`src/rtl/seq_divider_pkg.sv`:
```
`default_nettype none
// ============================================================================
//  Module      : seq_divider_pkg
//  Description : Shared types and constants for the sequential divider:
//                FSM state encoding, default operand width and a helper
//                that sizes the iteration counter.
//  Revision    : 1.0 - initial release
// ============================================================================
package seq_divider_pkg;

    // Default operand/result width
    localparam int DIV_WIDTH = 32;

    // Divider control states
    typedef enum logic [1:0] {
        IDLE = 2'd0,
        BUSY = 2'd1,
        DONE = 2'd2
    } state_e;

    // The counter must hold the value WIDTH itself, hence the extra bit
    function automatic int cnt_width(input int width);
        return $clog2(width) + 1;
    endfunction

endpackage : seq_divider_pkg
`default_nettype wire

```
`src/rtl/seq_divider_if.sv`:
```
`default_nettype none
// ============================================================================
//  Module      : seq_divider_if
//  Description : Operand / result handshake bundle of the sequential
//                divider. The master side issues operands and consumes
//                results; the slave side is the divider itself.
//  Revision    : 1.0 - initial release
// ============================================================================
interface seq_divider_if
    import seq_divider_pkg::*;
#(
    parameter int WIDTH = DIV_WIDTH
);
    logic             in_valid;
    logic             in_ready;
    logic [WIDTH-1:0] dividend;
    logic [WIDTH-1:0] divisor;
    logic             out_valid;
    logic             out_ready;
    logic [WIDTH-1:0] quotient;
    logic [WIDTH-1:0] remainder;
    logic             div_by_zero;

    modport master (
        output in_valid,
        output dividend,
        output divisor,
        output out_ready,
        input  in_ready,
        input  out_valid,
        input  quotient,
        input  remainder,
        input  div_by_zero
    );

    modport slave (
        input  in_valid,
        input  dividend,
        input  divisor,
        input  out_ready,
        output in_ready,
        output out_valid,
        output quotient,
        output remainder,
        output div_by_zero
    );

endinterface : seq_divider_if
`default_nettype wire

```
`src/rtl/seq_divider_div_step.sv`:
```
`default_nettype none
// ============================================================================
//  Module      : div_step
//  Description : One restoring-division iteration. Shifts the next dividend
//                bit into the partial remainder, performs a WIDTH+1-bit trial
//                subtraction of the divisor and either keeps the difference
//                (quotient bit 1) or restores the shifted value (bit 0).
//  Revision    : 1.0 - initial release
// ============================================================================
module div_step #(
    parameter int WIDTH = 32
) (
    input  wire logic [WIDTH-1:0] i_rem,
    input  wire logic             i_dq_msb,
    input  wire logic [WIDTH-1:0] i_divisor,
    output logic      [WIDTH-1:0] o_rem,
    output logic                  o_q_bit
);

    // The partial remainder is always below the divisor, but it may still
    // have its MSB set, so the shifted value genuinely needs WIDTH+1 bits.
    logic [WIDTH:0] w_shifted;
    logic [WIDTH:0] w_trial;

    // Trial subtraction; the top bit of the difference is the borrow
    always_comb begin
        w_shifted = {i_rem, i_dq_msb};
        w_trial   = w_shifted - {1'b0, i_divisor};
        o_q_bit   = ~w_trial[WIDTH];
        // Either result fits in WIDTH bits: a kept difference is below the
        // divisor, a restored value was below the divisor as well.
        if (w_trial[WIDTH]) begin
            o_rem = w_shifted[WIDTH-1:0];
        end else begin
            o_rem = w_trial[WIDTH-1:0];
        end
    end

endmodule : div_step
`default_nettype wire

```
`src/rtl/seq_divider.sv`:
```
`default_nettype none
// ============================================================================
//  Module      : seq_divider
//  Description : Iterative unsigned radix-2 restoring divider. Accepts a
//                dividend/divisor pair through a valid/ready handshake,
//                runs WIDTH trial-subtraction iterations and presents the
//                quotient and remainder through a second valid/ready
//                handshake. One operation in flight at a time.
//                Optional macro SEQ_DIVIDER_ZERO_CHECK_EN: detect a zero
//                divisor on accept, skip the iterations and flag
//                div_by_zero. Without it div_by_zero is tied low and a zero
//                divisor runs the normal iterations (same result values).
//  Revision    : 1.0 - initial release
// ============================================================================
module seq_divider
    import seq_divider_pkg::*;
#(
    parameter int WIDTH = DIV_WIDTH
) (
    input  wire logic     clk,
    input  wire logic     rst,
    seq_divider_if.slave  bus
);

    localparam int CW = cnt_width(WIDTH);

    state_e           state_q,     state_d;
    logic [CW-1:0]    cnt_q,       cnt_d;
    logic [WIDTH-1:0] dq_q,        dq_d;       // dividend in, quotient out
    logic [WIDTH-1:0] rem_q,       rem_d;      // partial remainder
    logic [WIDTH-1:0] dvs_q,       dvs_d;      // latched divisor
    logic [WIDTH-1:0] quo_q,       quo_d;      // presented quotient
    logic [WIDTH-1:0] rmd_q,       rmd_d;      // presented remainder
    logic             in_ready_q,  in_ready_d;
    logic             out_valid_q, out_valid_d;
`ifdef SEQ_DIVIDER_ZERO_CHECK_EN
    logic             dbz_q,       dbz_d;
`endif

    logic [WIDTH-1:0] w_rem_next;
    logic             w_q_bit;
    logic [WIDTH-1:0] w_dq_next;

    div_step #(
        .WIDTH     (WIDTH)
    ) u_div_step (
        .i_rem     (rem_q),
        .i_dq_msb  (dq_q[WIDTH-1]),
        .i_divisor (dvs_q),
        .o_rem     (w_rem_next),
        .o_q_bit   (w_q_bit)
    );

    assign w_dq_next = {dq_q[WIDTH-2:0], w_q_bit};

    // Next-state, datapath and registered-output computation
    always_comb begin
        state_d = state_q;
        cnt_d   = cnt_q;
        dq_d    = dq_q;
        rem_d   = rem_q;
        dvs_d   = dvs_q;
        quo_d   = quo_q;
        rmd_d   = rmd_q;
`ifdef SEQ_DIVIDER_ZERO_CHECK_EN
        dbz_d   = dbz_q;
`endif

        case (state_q)
            IDLE: begin
                if (bus.in_valid) begin
                    dq_d  = bus.dividend;
                    dvs_d = bus.divisor;
                    rem_d = '0;
                    cnt_d = CW'(WIDTH);
`ifdef SEQ_DIVIDER_ZERO_CHECK_EN
                    // Zero divisor: the iterations would yield all ones and
                    // the dividend anyway, so publish that directly.
                    if (bus.divisor == '0) begin
                        state_d = DONE;
                        quo_d   = '1;
                        rmd_d   = bus.dividend;
                        dbz_d   = 1'b1;
                    end else begin
                        state_d = BUSY;
                    end
`else
                    state_d = BUSY;
`endif
                end
            end

            BUSY: begin
                rem_d = w_rem_next;
                dq_d  = w_dq_next;
                if (cnt_q != '0) begin
                    cnt_d = cnt_q - CW'(1);
                end
                // Final iteration: results are copied into the output
                // registers only now, so no partial value is ever visible.
                if (cnt_q == CW'(1)) begin
                    state_d = DONE;
                    quo_d   = w_dq_next;
                    rmd_d   = w_rem_next;
                end
            end

            DONE: begin
                if (bus.out_ready) begin
                    state_d = IDLE;
`ifdef SEQ_DIVIDER_ZERO_CHECK_EN
                    dbz_d   = 1'b0;
`endif
                end
            end

            default: begin
                state_d = IDLE;
            end
        endcase

        in_ready_d  = (state_d == IDLE);
        out_valid_d = (state_d == DONE);
    end

    // State and datapath registers with asynchronous reset
    always_ff @(posedge clk or posedge rst) begin
        if (rst) begin
            state_q     <= IDLE;
            cnt_q       <= '0;
            dq_q        <= '0;
            rem_q       <= '0;
            dvs_q       <= '0;
            quo_q       <= '0;
            rmd_q       <= '0;
            in_ready_q  <= 1'b1;
            out_valid_q <= 1'b0;
`ifdef SEQ_DIVIDER_ZERO_CHECK_EN
            dbz_q       <= 1'b0;
`endif
        end else begin
            state_q     <= state_d;
            cnt_q       <= cnt_d;
            dq_q        <= dq_d;
            rem_q       <= rem_d;
            dvs_q       <= dvs_d;
            quo_q       <= quo_d;
            rmd_q       <= rmd_d;
            in_ready_q  <= in_ready_d;
            out_valid_q <= out_valid_d;
`ifdef SEQ_DIVIDER_ZERO_CHECK_EN
            dbz_q       <= dbz_d;
`endif
        end
    end

    assign bus.in_ready    = in_ready_q;
    assign bus.out_valid   = out_valid_q;
    assign bus.quotient    = quo_q;
    assign bus.remainder   = rmd_q;
`ifdef SEQ_DIVIDER_ZERO_CHECK_EN
    assign bus.div_by_zero = dbz_q;
`else
    assign bus.div_by_zero = 1'b0;
`endif

endmodule : seq_divider
`default_nettype wire
```
`src/flat_wrapper.sv`:
```
// flat-port wrapper written by rule: the top's interface ports become plain ports
module seq_divider_flat import seq_divider_pkg::*;
#(
    parameter int WIDTH = DIV_WIDTH
)
  (clk, rst, bus_in_valid, bus_dividend, bus_divisor, bus_out_ready, bus_in_ready, bus_out_valid, bus_quotient, bus_remainder, bus_div_by_zero);
  seq_divider_if #(.WIDTH(WIDTH)) bus_i ();
  input  wire logic clk;
  input  wire logic rst;
  input wire logic [$bits(bus_i.in_valid)-1:0] bus_in_valid;
  input wire logic [$bits(bus_i.dividend)-1:0] bus_dividend;
  input wire logic [$bits(bus_i.divisor)-1:0] bus_divisor;
  input wire logic [$bits(bus_i.out_ready)-1:0] bus_out_ready;
  output wire logic [$bits(bus_i.in_ready)-1:0] bus_in_ready;
  output wire logic [$bits(bus_i.out_valid)-1:0] bus_out_valid;
  output wire logic [$bits(bus_i.quotient)-1:0] bus_quotient;
  output wire logic [$bits(bus_i.remainder)-1:0] bus_remainder;
  output wire logic [$bits(bus_i.div_by_zero)-1:0] bus_div_by_zero;
  assign bus_i.in_valid = bus_in_valid;
  assign bus_i.dividend = bus_dividend;
  assign bus_i.divisor = bus_divisor;
  assign bus_i.out_ready = bus_out_ready;
  assign bus_in_ready = bus_i.in_ready;
  assign bus_out_valid = bus_i.out_valid;
  assign bus_quotient = bus_i.quotient;
  assign bus_remainder = bus_i.remainder;
  assign bus_div_by_zero = bus_i.div_by_zero;
  seq_divider #(.WIDTH(WIDTH)) u_core (.clk(clk), .rst(rst), .bus(bus_i));
endmodule
```
`config.mk`:
```
export PLATFORM = asap7
export DESIGN_NAME = seq_divider_flat
export DESIGN_NICKNAME = d
export VERILOG_FILES = /design/src/rtl/seq_divider_pkg.sv /design/src/rtl/seq_divider_if.sv /design/src/rtl/seq_divider_div_step.sv /design/src/rtl/seq_divider.sv /design/src/flat_wrapper.sv
export SDC_FILE = /design/constraint.sdc
export NUM_CORES = 1
export LEC_CHECK = 0
export BUFFER_PORTS_ARGS = -buffer_cell BUFx2_ASAP7_75t_R
export CAP_MARGIN = 10
export CORE_UTILIZATION = 54
export CORNER = TC
export DETAILED_ROUTE_END_ITERATION = 10
export GPL_TIMING_DRIVEN = 0
export PLACE_DENSITY = 0.9
export SLEW_MARGIN = 20
export SYNTH_ARGS = -nofsm -noshare
export SYNTH_HDL_FRONTEND = slang
export SYNTH_SLANG_ARGS = --single-unit
```
`constraint.sdc`:
```
# times in ps, capacitances in fF
create_clock -name clk -period 736 [get_ports clk]
set_clock_uncertainty 20 [all_clocks]
set_input_delay 110.4 -clock clk [delete_from_list [all_inputs] [get_ports clk]]
set_output_delay 110.4 -clock clk [all_outputs]
set_load 1 [all_outputs]
```
Word-level counts from Yosys, hierarchy flattened
Cells that the tools add are included.
{"block": "word_totals", "reg_bits": 170, "word_cells": 38}
{"block": "op_classes", "addsub": 2, "eq_ne": 6, "n_mux": 12, "n_bitwise": 1, "reduce_logical": 8}
{"cell": "case mux 32 bit (2 select lines)", "count": 2}
{"cell": "2-to-1 mux 32 bit", "count": 3}
{"cell": "subtractor 33 x 32 -> 33 bit", "count": 1}
{"cell": "2-to-1 mux 6 bit", "count": 2}
{"cell": "case mux 6 bit (2 select lines)", "count": 1}
{"cell": "== test 6 x 1 -> 1 bit, second input constant", "count": 1}
{"cell": "2-to-1 mux 2 bit", "count": 3}
{"cell": "case mux 2 bit (3 select lines)", "count": 1}
{"cell": "AND reduction 2 bit", "count": 3}
{"cell": "nonzero test 6 bit", "count": 1}
{"cell": "subtractor 6 x 1 -> 6 bit, second input constant", "count": 1}
{"cell": "== test 2 bit, second input constant", "count": 2}
{"cell": "logical NOT 2 bit", "count": 2}
{"cell": "AND reduction 3 bit", "count": 1}
{"cell": "== test 2 x 1 -> 1 bit, second input constant", "count": 1}
{"cell": "!= test 2 x 1 -> 1 bit, second input constant", "count": 1}
{"cell": "!= test 2 bit, second input constant", "count": 1}
{"cell": "nonzero test 2 bit", "count": 1}
{"cell": "inverter 1 bit", "count": 1}

Depth between registers and ports, before layout
Gate-level depths: netlist of run 1.
{"block": "logic_depth", "ltp_word": 4, "ltp_mapped": 12, "ltp_nobuf": 11}

Modules after synthesis
A second synthesis of run 1 with hierarchy kept.
{"block": "hier_totals", "cells_unflattened": 1206, "area_unflattened_um2": 162.392}
{"mod": "seq_divider", "n_inst": 1, "cells_each": 750, "area_per_inst_um2": 112.397, "seq_area_each_um2": 64.065}
{"mod": "div_step", "n_inst": 1, "cells_each": 456, "area_per_inst_um2": 49.995, "seq_area_each_um2": 0.000}

Worst setup path before layout of run 1
No wires, ideal clock.
{"block": "synth_timing", "kind": "flip-flop to flip-flop", "from": "register u_core.dvs_q[0]", "to": "register u_core.rmd_q[26] (netlist: u_core.bus.remainder[26])", "arrival_time_ps": 428.9, "path_slack_ps": 278.6, "stages_incl_launch_ff": 13, "n_path_buf": 1, "path_cell_list": "DFFASRHQNx1 > INVx1 > AND2x2 > FAx1 > MAJx2 > OA211x2 > OA211x2 > OA211x2 > BUFx6f > AO221x1 > AO21x1 > OR5x1 > OA211x2"}
{"block": "synth_between", "elab_chain_cells": 2}
{"item": "from (decl)", "line_no": "seq_divider.sv:31", "source": "logic [WIDTH-1:0] dvs_q, dvs_d;"}
{"item": "from (signal assigned)", "line_no": "seq_divider.sv:146", "source": "dvs_q <= dvs_d;"}
{"item": "subtractor 33 x 32 -> 33 bit", "line_no": "seq_divider_div_step.sv:28", "source": "w_trial = w_shifted - {1'b0, i_divisor};"}
{"item": "2-to-1 mux 32 bit", "line_no": "seq_divider_div_step.sv:32", "source": "if (w_trial[WIDTH]) begin"}
{"item": "to (signal assigned)", "line_no": "seq_divider.sv:148", "source": "rmd_q <= rmd_d;"}
{"item": "to (decl)", "line_no": "seq_divider.sv:33", "source": "logic [WIDTH-1:0] rmd_q, rmd_d;"}
No other way between the ends.
A chain may end at the register's enable or synchronous reset.

Worst setup path in the final report of run 1
Ends and elaborated chain as after synthesis.

==> flow_metrics.env, run 1 <==
export IMPL_synth_avg_cell_area_um2=0.143
export IMPL_netlist_top_cells_count="DFFASRHQNx1 (169), INVx1 (120), NAND2x1 (113)"
export IMPL_first_pass_iters=4
export IMPL_drtAntennaViolNets=0
export IMPL_yosys_area_top_type="DFFASRHQNx1"
export IMPL_synth_top_cell_area_share_pct=40.1
export IMPL_relSlewSlack_pct=57.2
export IMPL_ys_seq_elements=169
export IMPL_crit_path_start="u_core.dvs_q[0]$_DFFE_PP0P_"
export IMPL_maxCapViolations=0
export IMPL_place_gp_congestion=0.612
export IMPL_synth_seq_area_share_pct=40.1
export IMPL_clk_pin_slew_ps=18
export IMPL_io_pins=135
export IMPL_drc_errors=0
export IMPL_finalSetupViolCount=0
export IMPL_rr_worst_depth=12
export IMPL_detailedPlace_worstSlack_ps=252
export IMPL_m3_length_um=1750
export IMPL_tightest_slew_ps=137
export IMPL_intPower_uw=1290
export IMPL_grt_pass1_wl_um=5570
export IMPL_cp_data_arrival_time_ps=552
export IMPL_avgViaCountPerCell=7.61
export IMPL_grt_max_degree=63
export IMPL_max_freq_mhz=2030
export IMPL_ys_flop_type="DFFASRHQNx1"
export IMPL_crit_fanout=7
export IMPL_tns_ps=0
export IMPL_endpoint="u_core.bus.remainder[26]$_DFFE_PP0P_"
export IMPL_synthCells=1118
export IMPL_cts_path_max_buffers=2
export IMPL_n_antenna_cell=0
export IMPL_start_util_pct=54.8
export IMPL_synthArstFlopShare_pct=100
export IMPL_drive_above_1_share_pct=40.8
export IMPL_p_per_area_nw_per_um2=11800
export IMPL_grt_pass1_vias=11100
export IMPL_cts_max_level=4
export IMPL_wl_m2_um=1140
export IMPL_dp_cells=1547
export IMPL_gr_total_overflow=0
export IMPL_vias=12000
export IMPL_drv_slew=0
export IMPL_r2r_slack_ps=243
export IMPL_grtUsageTotal_pct=11.8
export IMPL_die_y_um=19.2
export IMPL_cts_made_buffers=17
export IMPL_swShare_pct=41.6
export IMPL_fp_coreArea_um2=292
export IMPL_final_cells=1578
export IMPL_synth_cell_type_count=44
export IMPL_drt_iter0_markers=332
export IMPL_critPathKind="reg -> reg"
export IMPL_post_cts_repair_setup_buffers=0
export IMPL_clkSinkCount=169
export IMPL_p_clk_share_pct=10.3
export IMPL_hold_viol_final=0
export IMPL_fillers=1400
export IMPL_ys_warn_count=1
export IMPL_portBuffers=133
export IMPL_fin_crit_sh_pct=67.0
export IMPL_cts_root_buf="BUFx4"
export IMPL_cts_tree="done"
export IMPL_nets=1509
export IMPL_rows=63
export IMPL_synthToLayoutAreaGrowth_pct=17.1
export IMPL_rsz0062_at_grt="false"
export IMPL_reg2reg_to="u_core.bus.remainder[26]$_DFFE_PP0P_"
export IMPL_cp_end_kind="register"
export IMPL_combinationalPowerShare_pct=62.0
export IMPL_drt_total_wl_um=3530
export IMPL_hold_class="in -> async"
export IMPL_netlist_area_um2=160
export IMPL_die_width_um=19.2
export IMPL_dieArea_um2=369
export IMPL_ir_drop_mv=4.59
export IMPL_p_sw_uw=916
export IMPL_insertion_delay_ps=89
export IMPL_reg2reg_from="u_core.dvs_q[0]$_DFFE_PP0P_"
export IMPL_dpl_hpwl_um=2620
export IMPL_cts_resized=0
export IMPL_synth_most_common_cell="DFFASRHQNx1"
export IMPL_dr_wl_m4_um=506
export IMPL_cp_start_kind="register"
export IMPL_fin_ws_ps=243
export IMPL_status="complete, no violations"
export IMPL_routedWlPerCell_um=2.24
export IMPL_p_leak_uw=0.130
export IMPL_post_route_min_period_ps=493
export IMPL_required_ps=795
export IMPL_hold_buffers=0
export IMPL_ys_top_cells_by_area="DFFASRHQNx1 (40%), NAND2x1 (6.2%), OA21x2 (6.1%), XNOR2x2 (5.6%), AND2x2 (4.7%)"
export IMPL_whs_ps=17.8
export IMPL_seq_power_share_pct=27.7
[sequential cells by signal, summed over array words and instances, names as in the netlist]
signal	cells
u_core.state_q	1
u_core.cnt_q	6
u_core.dvs_q	32
u_core.bus.in_ready	1
u_core.dq_q	32
u_core.bus.out_valid	1
u_core.rem_q	32
u_core.bus.remainder	32
u_core.bus.quotient	32
[worst max-delay path, stage by stage (launching register included)]
cell and delay (ps):
DFFASRHQNx1 72, INVx1 19, AND2x2 25, FAx1 25, MAJx2 40, OA211x2 34
OA211x2 39, OA211x2 35, BUFx6f 22, AO221x1 31, AO21x1 33, OR5x1 49
OA211x2 36
[per-stage QoR]
step	power, uW	instance area [um^2]	util (%)
after floorplan	1750	167	-
after global placement	1940	181	61.9
after detailed placement	1960	182	62.2
after CTS	2190	187	64.2
after global routing	2270	187	64.2
final	2210	187	64.2
[per-layer routing]
metal | track usage [%] | share of wire, % | vias to the layer above
M6 | 0 | 0 | 0
M3 | 23.8 | 49 | 1044
M5 | 3.56 | 4.0 | 0
M7 | 0 | 0 | -
M1 | - | - | 4330
M4 | 3.42 | 14 | 140
M2 | 27.2 | 32 | 6492
[logic make-up after synthesis]
family / synth area share (%)
AO/OA/AOI/OAI: 27.7
AND/OR/NAND/NOR: 18.1
buffers and inverters: 6.57
flip-flops: 40.1
XOR/XNOR: 6.76
adder cells (fa/ha/maj): 0.784
other: 0.0547
[cell usage in the layout (no fill, tap or decap), types with 8 or more instances in the layout]
master / Yosys / final
NAND2x1: 113 / 113
OAI21x1: 16 / 16
BUFx10: 0 / 17
MAJx2: 8 / 8
XNOR2x2: 56 / 56
DFFASRHQNx1: 169 / 169
BUFx2: 63 / 196
OAI22x1: 26 / 26
AO32x1: 12 / 12
AOI21x1: 59 / 59
TIEHIx1: 1 / 169
OR2x2: 21 / 21
INVx1: 120 / 119
AO21x1: 34 / 34
AND3x1: 34 / 34
AO22x1: 12 / 12
AO31x2: 10 / 10
AOI211x1: 8 / 8
OR3x1: 19 / 19
OA211x2: 57 / 57
AND2x2: 86 / 86
OA21x2: 96 / 96
AO221x1: 17 / 17
AND4x1: 18 / 18
[worst min-delay path by stage]
stage / to / startpoint / cells past startpoint
2_1_floorplan: u_core.rem_q[1]$_DFFE_PP0P_ / u_core.rem_q[1]$_DFFE_PP0P_ / 1
3_3_place_gp: u_core.rem_q[1]$_DFFE_PP0P_ / u_core.rem_q[1]$_DFFE_PP0P_ / 1
3_5_place_dp: u_core.rem_q[1]$_DFFE_PP0P_ / u_core.rem_q[1]$_DFFE_PP0P_ / 1
4_1_cts: u_core.dvs_q[8]$_DFFE_PP0P_ / bus_divisor[8] / 2
5_1_grt: u_core.bus.quotient[7]$_DFFE_PP0P_ / rst / 2
6_report: u_core.bus.quotient[7]$_DFFE_PP0P_ / rst / 2
[cell type report]
cell class / count / area [um^2] / area share (%)
buffer: 70 / 5.26 / 2.81
clock buffer: 18 / 3.57 / 1.91
clock inverter: 13 / 2.19 / 1.17
inverter: 120 / 5.32 / 2.84
multi-input combinational: 757 / 85.3 / 45.5
sequential: 169 / 64.1 / 34.2
tap: 126 / 3.67 / 1.96
tie: 170 / 7.44 / 3.97
timing repair buffer: 135 / 10.6 / 5.64
[power groups by stage]
stage	combinational (uW)	clock [uW]	sequential, uW
after floorplan	1160	0	597
after global placement	1330	0	613
after detailed placement	1350	0	615
after CTS	1360	229	609
after global routing	1420	237	618
final	1370	228	610
Note: power is estimated with default switching activity, not from simulation.
==> inputs of run 2 (changes only) <==
Clock period 736 ps to 425 ps, I/O delays scaled along.
==> run 2 against run 1 <==
  * The run now ends with setup timing unresolved
  * Critical path depth decreased by 1
  * Sequential power grew 72%
  * Die area stayed put
  * Sequential cell count stayed put
  * Critical path type unchanged
  * Register-to-register slack worse by 280 ps
  * Combinational power up 89%
  * Global-route usage rose by 0.53 points
  * Non-clock buffer count is 135 higher
  * Routed wire length increased by 6.6%
  * Worst setup slack worse by 280 ps
  * Worst hold slack got worse by 12 ps
  * Cell count up 8.5%
==> flow_metrics.env, run 2 (synthesis gave the netlist of run 1 again) <==
export IMPL_dr_wl_m4_um=556
export IMPL_violations="setup timing"
export IMPL_critPathKind="reg -> reg"
export IMPL_reg2reg_from="u_core.dvs_q[0]$_DFFE_PP0P_"
export IMPL_grtUsageTotal_pct=12.3
export IMPL_portBuffers=133
export IMPL_maxCapViolations=0
export IMPL_required_ps=484
export IMPL_drive_above_1_share_pct=46.6
export IMPL_start_util_pct=54.8
export IMPL_cp_end_kind="register"
export IMPL_rows=63
export IMPL_insertion_delay_ps=90
export IMPL_hold_viol_final=0
export IMPL_p_leak_uw=0.145
export IMPL_rsz0062_at_grt="true"
export IMPL_final_cell_mix="BUFx2 (287), DFFASRHQNx1 (169), TIEHIx1 (169)"
export IMPL_cts_root_buf="BUFx4"
export IMPL_die_y_um=19.2
export IMPL_cpMostUsedCell="OA211x2"
export IMPL_cts_made_buffers=17
export IMPL_whs_ps=5.55
export IMPL_p_per_area_nw_per_um2=20100
export IMPL_max_freq_mhz=2150
export IMPL_cts_path_max_buffers=2
export IMPL_avgViaCountPerCell=7.52
export IMPL_hold_class="in -> reg"
export IMPL_finalSetupViolCount=65
export IMPL_relSlewSlack_pct=48.5
export IMPL_nets=1644
export IMPL_vias=12900
export IMPL_fin_ws_ps=-40.0
export IMPL_m3_length_um=1930
export IMPL_drv_slew=0
export IMPL_crit_path_start="u_core.dvs_q[0]$_DFFE_PP0P_"
export IMPL_fin_crit_sh_pct=109
export IMPL_cts_max_level=4
export IMPL_tightest_slew_ps=165
export IMPL_ir_drop_mv=7.86
export IMPL_post_dp_cell_area_um2=182
export IMPL_dieArea_um2=369
export IMPL_routedWlPerCell_um=2.20
export IMPL_fp_coreArea_um2=292
export IMPL_cts_tree="done"
export IMPL_post_route_min_period_ps=465
export IMPL_grt_pass1_wl_um=5850
export IMPL_n_antenna_cell=0
export IMPL_io_pins=135
export IMPL_crit_fanout=7
export IMPL_drc_errors=0
export IMPL_cp_start_kind="register"
export IMPL_cp_data_arrival_time_ps=524
export IMPL_grt_max_degree=65
export IMPL_hp_start="bus_dividend[4]"
export IMPL_gr_total_overflow=0
export IMPL_cpPeakStageDelay_ps=72
export IMPL_wl_m2_um=1150
export IMPL_critPathBufInv=1
export IMPL_final_common_cell="BUFx2"
export IMPL_drt_iter0_markers=387
export IMPL_first_pass_iters=4
export IMPL_crit_chain="INVx1 > AND2x2 > FAx1 > MAJx2 > OA211x2 > OA211x2 > OA211x2 > AO221x1 > AO21x2 > OR5x1 > OA211x2"
export IMPL_cp_top_family="compound AO/OA/AOI/OAI gates"
export IMPL_drtAntennaViolNets=0
export IMPL_tns_ps=-1348
export IMPL_clk_pin_slew_ps=23
export IMPL_clkSinkCount=169
export IMPL_drt_total_wl_um=3760
export IMPL_grt_pass1_vias=11700
export IMPL_die_width_um=19.2
export IMPL_final_util_pct=68.6
export IMPL_synthToLayoutAreaGrowth_pct=25.3
export IMPL_status="complete, but fails checks"
export IMPL_place_gp_congestion=0.619
export IMPL_final_area_um2=200
export IMPL_crit_slowest_cell="DFFASRHQNx1"
export IMPL_dpl_hpwl_um=2640
-- run 2: changes by cell type in the layout (fill, tap and decap cells not counted), moves of 2 or more --
cell	previous run	this run
BUFx12f	0	5
BUFx2	196	287
BUFx3	6	34
BUFx6f	1	11
INVx1	119	117
INVx2	0	2
INVx4	4	2
NAND2x1	113	110
NAND2x2	0	3
NAND3x1	5	2
NAND3x2	0	3
-- run 2: cell type report --
| cell class | instances | area, um^2 |
|---|---|---|
| Clock buffer | 17 | 3.37 |
| Sequential cell | 169 | 64.1 |
| Inverter | 120 | 5.35 |
| Tie cell | 170 | 7.44 |
| Timing Repair Buffer | 271 | 21.8 |
| Multi-Input combinational cell | 757 | 86.3 |
| Tap cell | 126 | 3.67 |
| Buffer | 69 | 6.01 |
| Fill cell | 1312 | 91.7 |
| Clock inverter | 13 | 2.38 |
-- run 2: what timing repair did --
item / 4_1_cts / 5_1_grt
pin swaps: 37 / 31
hold endpoints to repair: 114 / 14
hold buffers: 86 / 14
gates cloned: 6 / 0
setup endpoints to repair: 66 / 66
setup buffers: 28 / 3
resized for setup: 45 / 6
-- run 2: path summary, 6_finish.rpt --
kind / end / slack [ps] / cells after the start
setup / recovery: u_core.bus.remainder[26]$_DFFE_PP0P_ / -40 / 11
hold / removal: u_core.dq_q[4]$_DFFE_PP0P_ / 6 / 4
setup reg to reg: u_core.bus.remainder[26]$_DFFE_PP0P_ / -40 / 11
hold reg to reg: u_core.rem_q[1]$_DFFE_PP0P_ / 39 / 1
max in group asynchronous: u_core.dvs_q[16]$_DFFE_PP0P_ / 214 / 7
min in group asynchronous: u_core.bus.quotient[5]$_DFFE_PP0P_ / 15 / 5
-- run 2: per-stage QoR --
stage               setup slack, ps  std cells  power, uW
finish                        -40.0       1712       4020
global route                  -42.5       1712       4140
CTS                           -33.3       1695       3960
detailed placement            -52.6       1547       3400
global placement              -93.8       1545       3360
floorplan                     -27.8       1286       3040
-- run 2: metal layers --
metal / vias up / GRT usage (%) / share of wire, %
M4: 159 / 3.27 / 15
M1: 4598 / - / -
M2: 6930 / 28.1 / 30
M3: 1191 / 25.8 / 51
M5: 2 / 3.00 / 3.3
M7: - / 0.0308 / 0
M6: 2 / 0.0512 / 0.053
-- run 2: where the power goes --
part / internal, uW / switching [uW] / total, uW
Clock: 184 / 201 / 385
Sequential: 845 / 209 / 1050
Combinational: 1340 / 1250 / 2590
Total: 2370 / 1660 / 4020
-- run 2: worst min-delay path, cell delays in order --
cell and delay (ps):
BUFx2 16, NAND2x1 13, OA211x2 26, AOI21x1 9
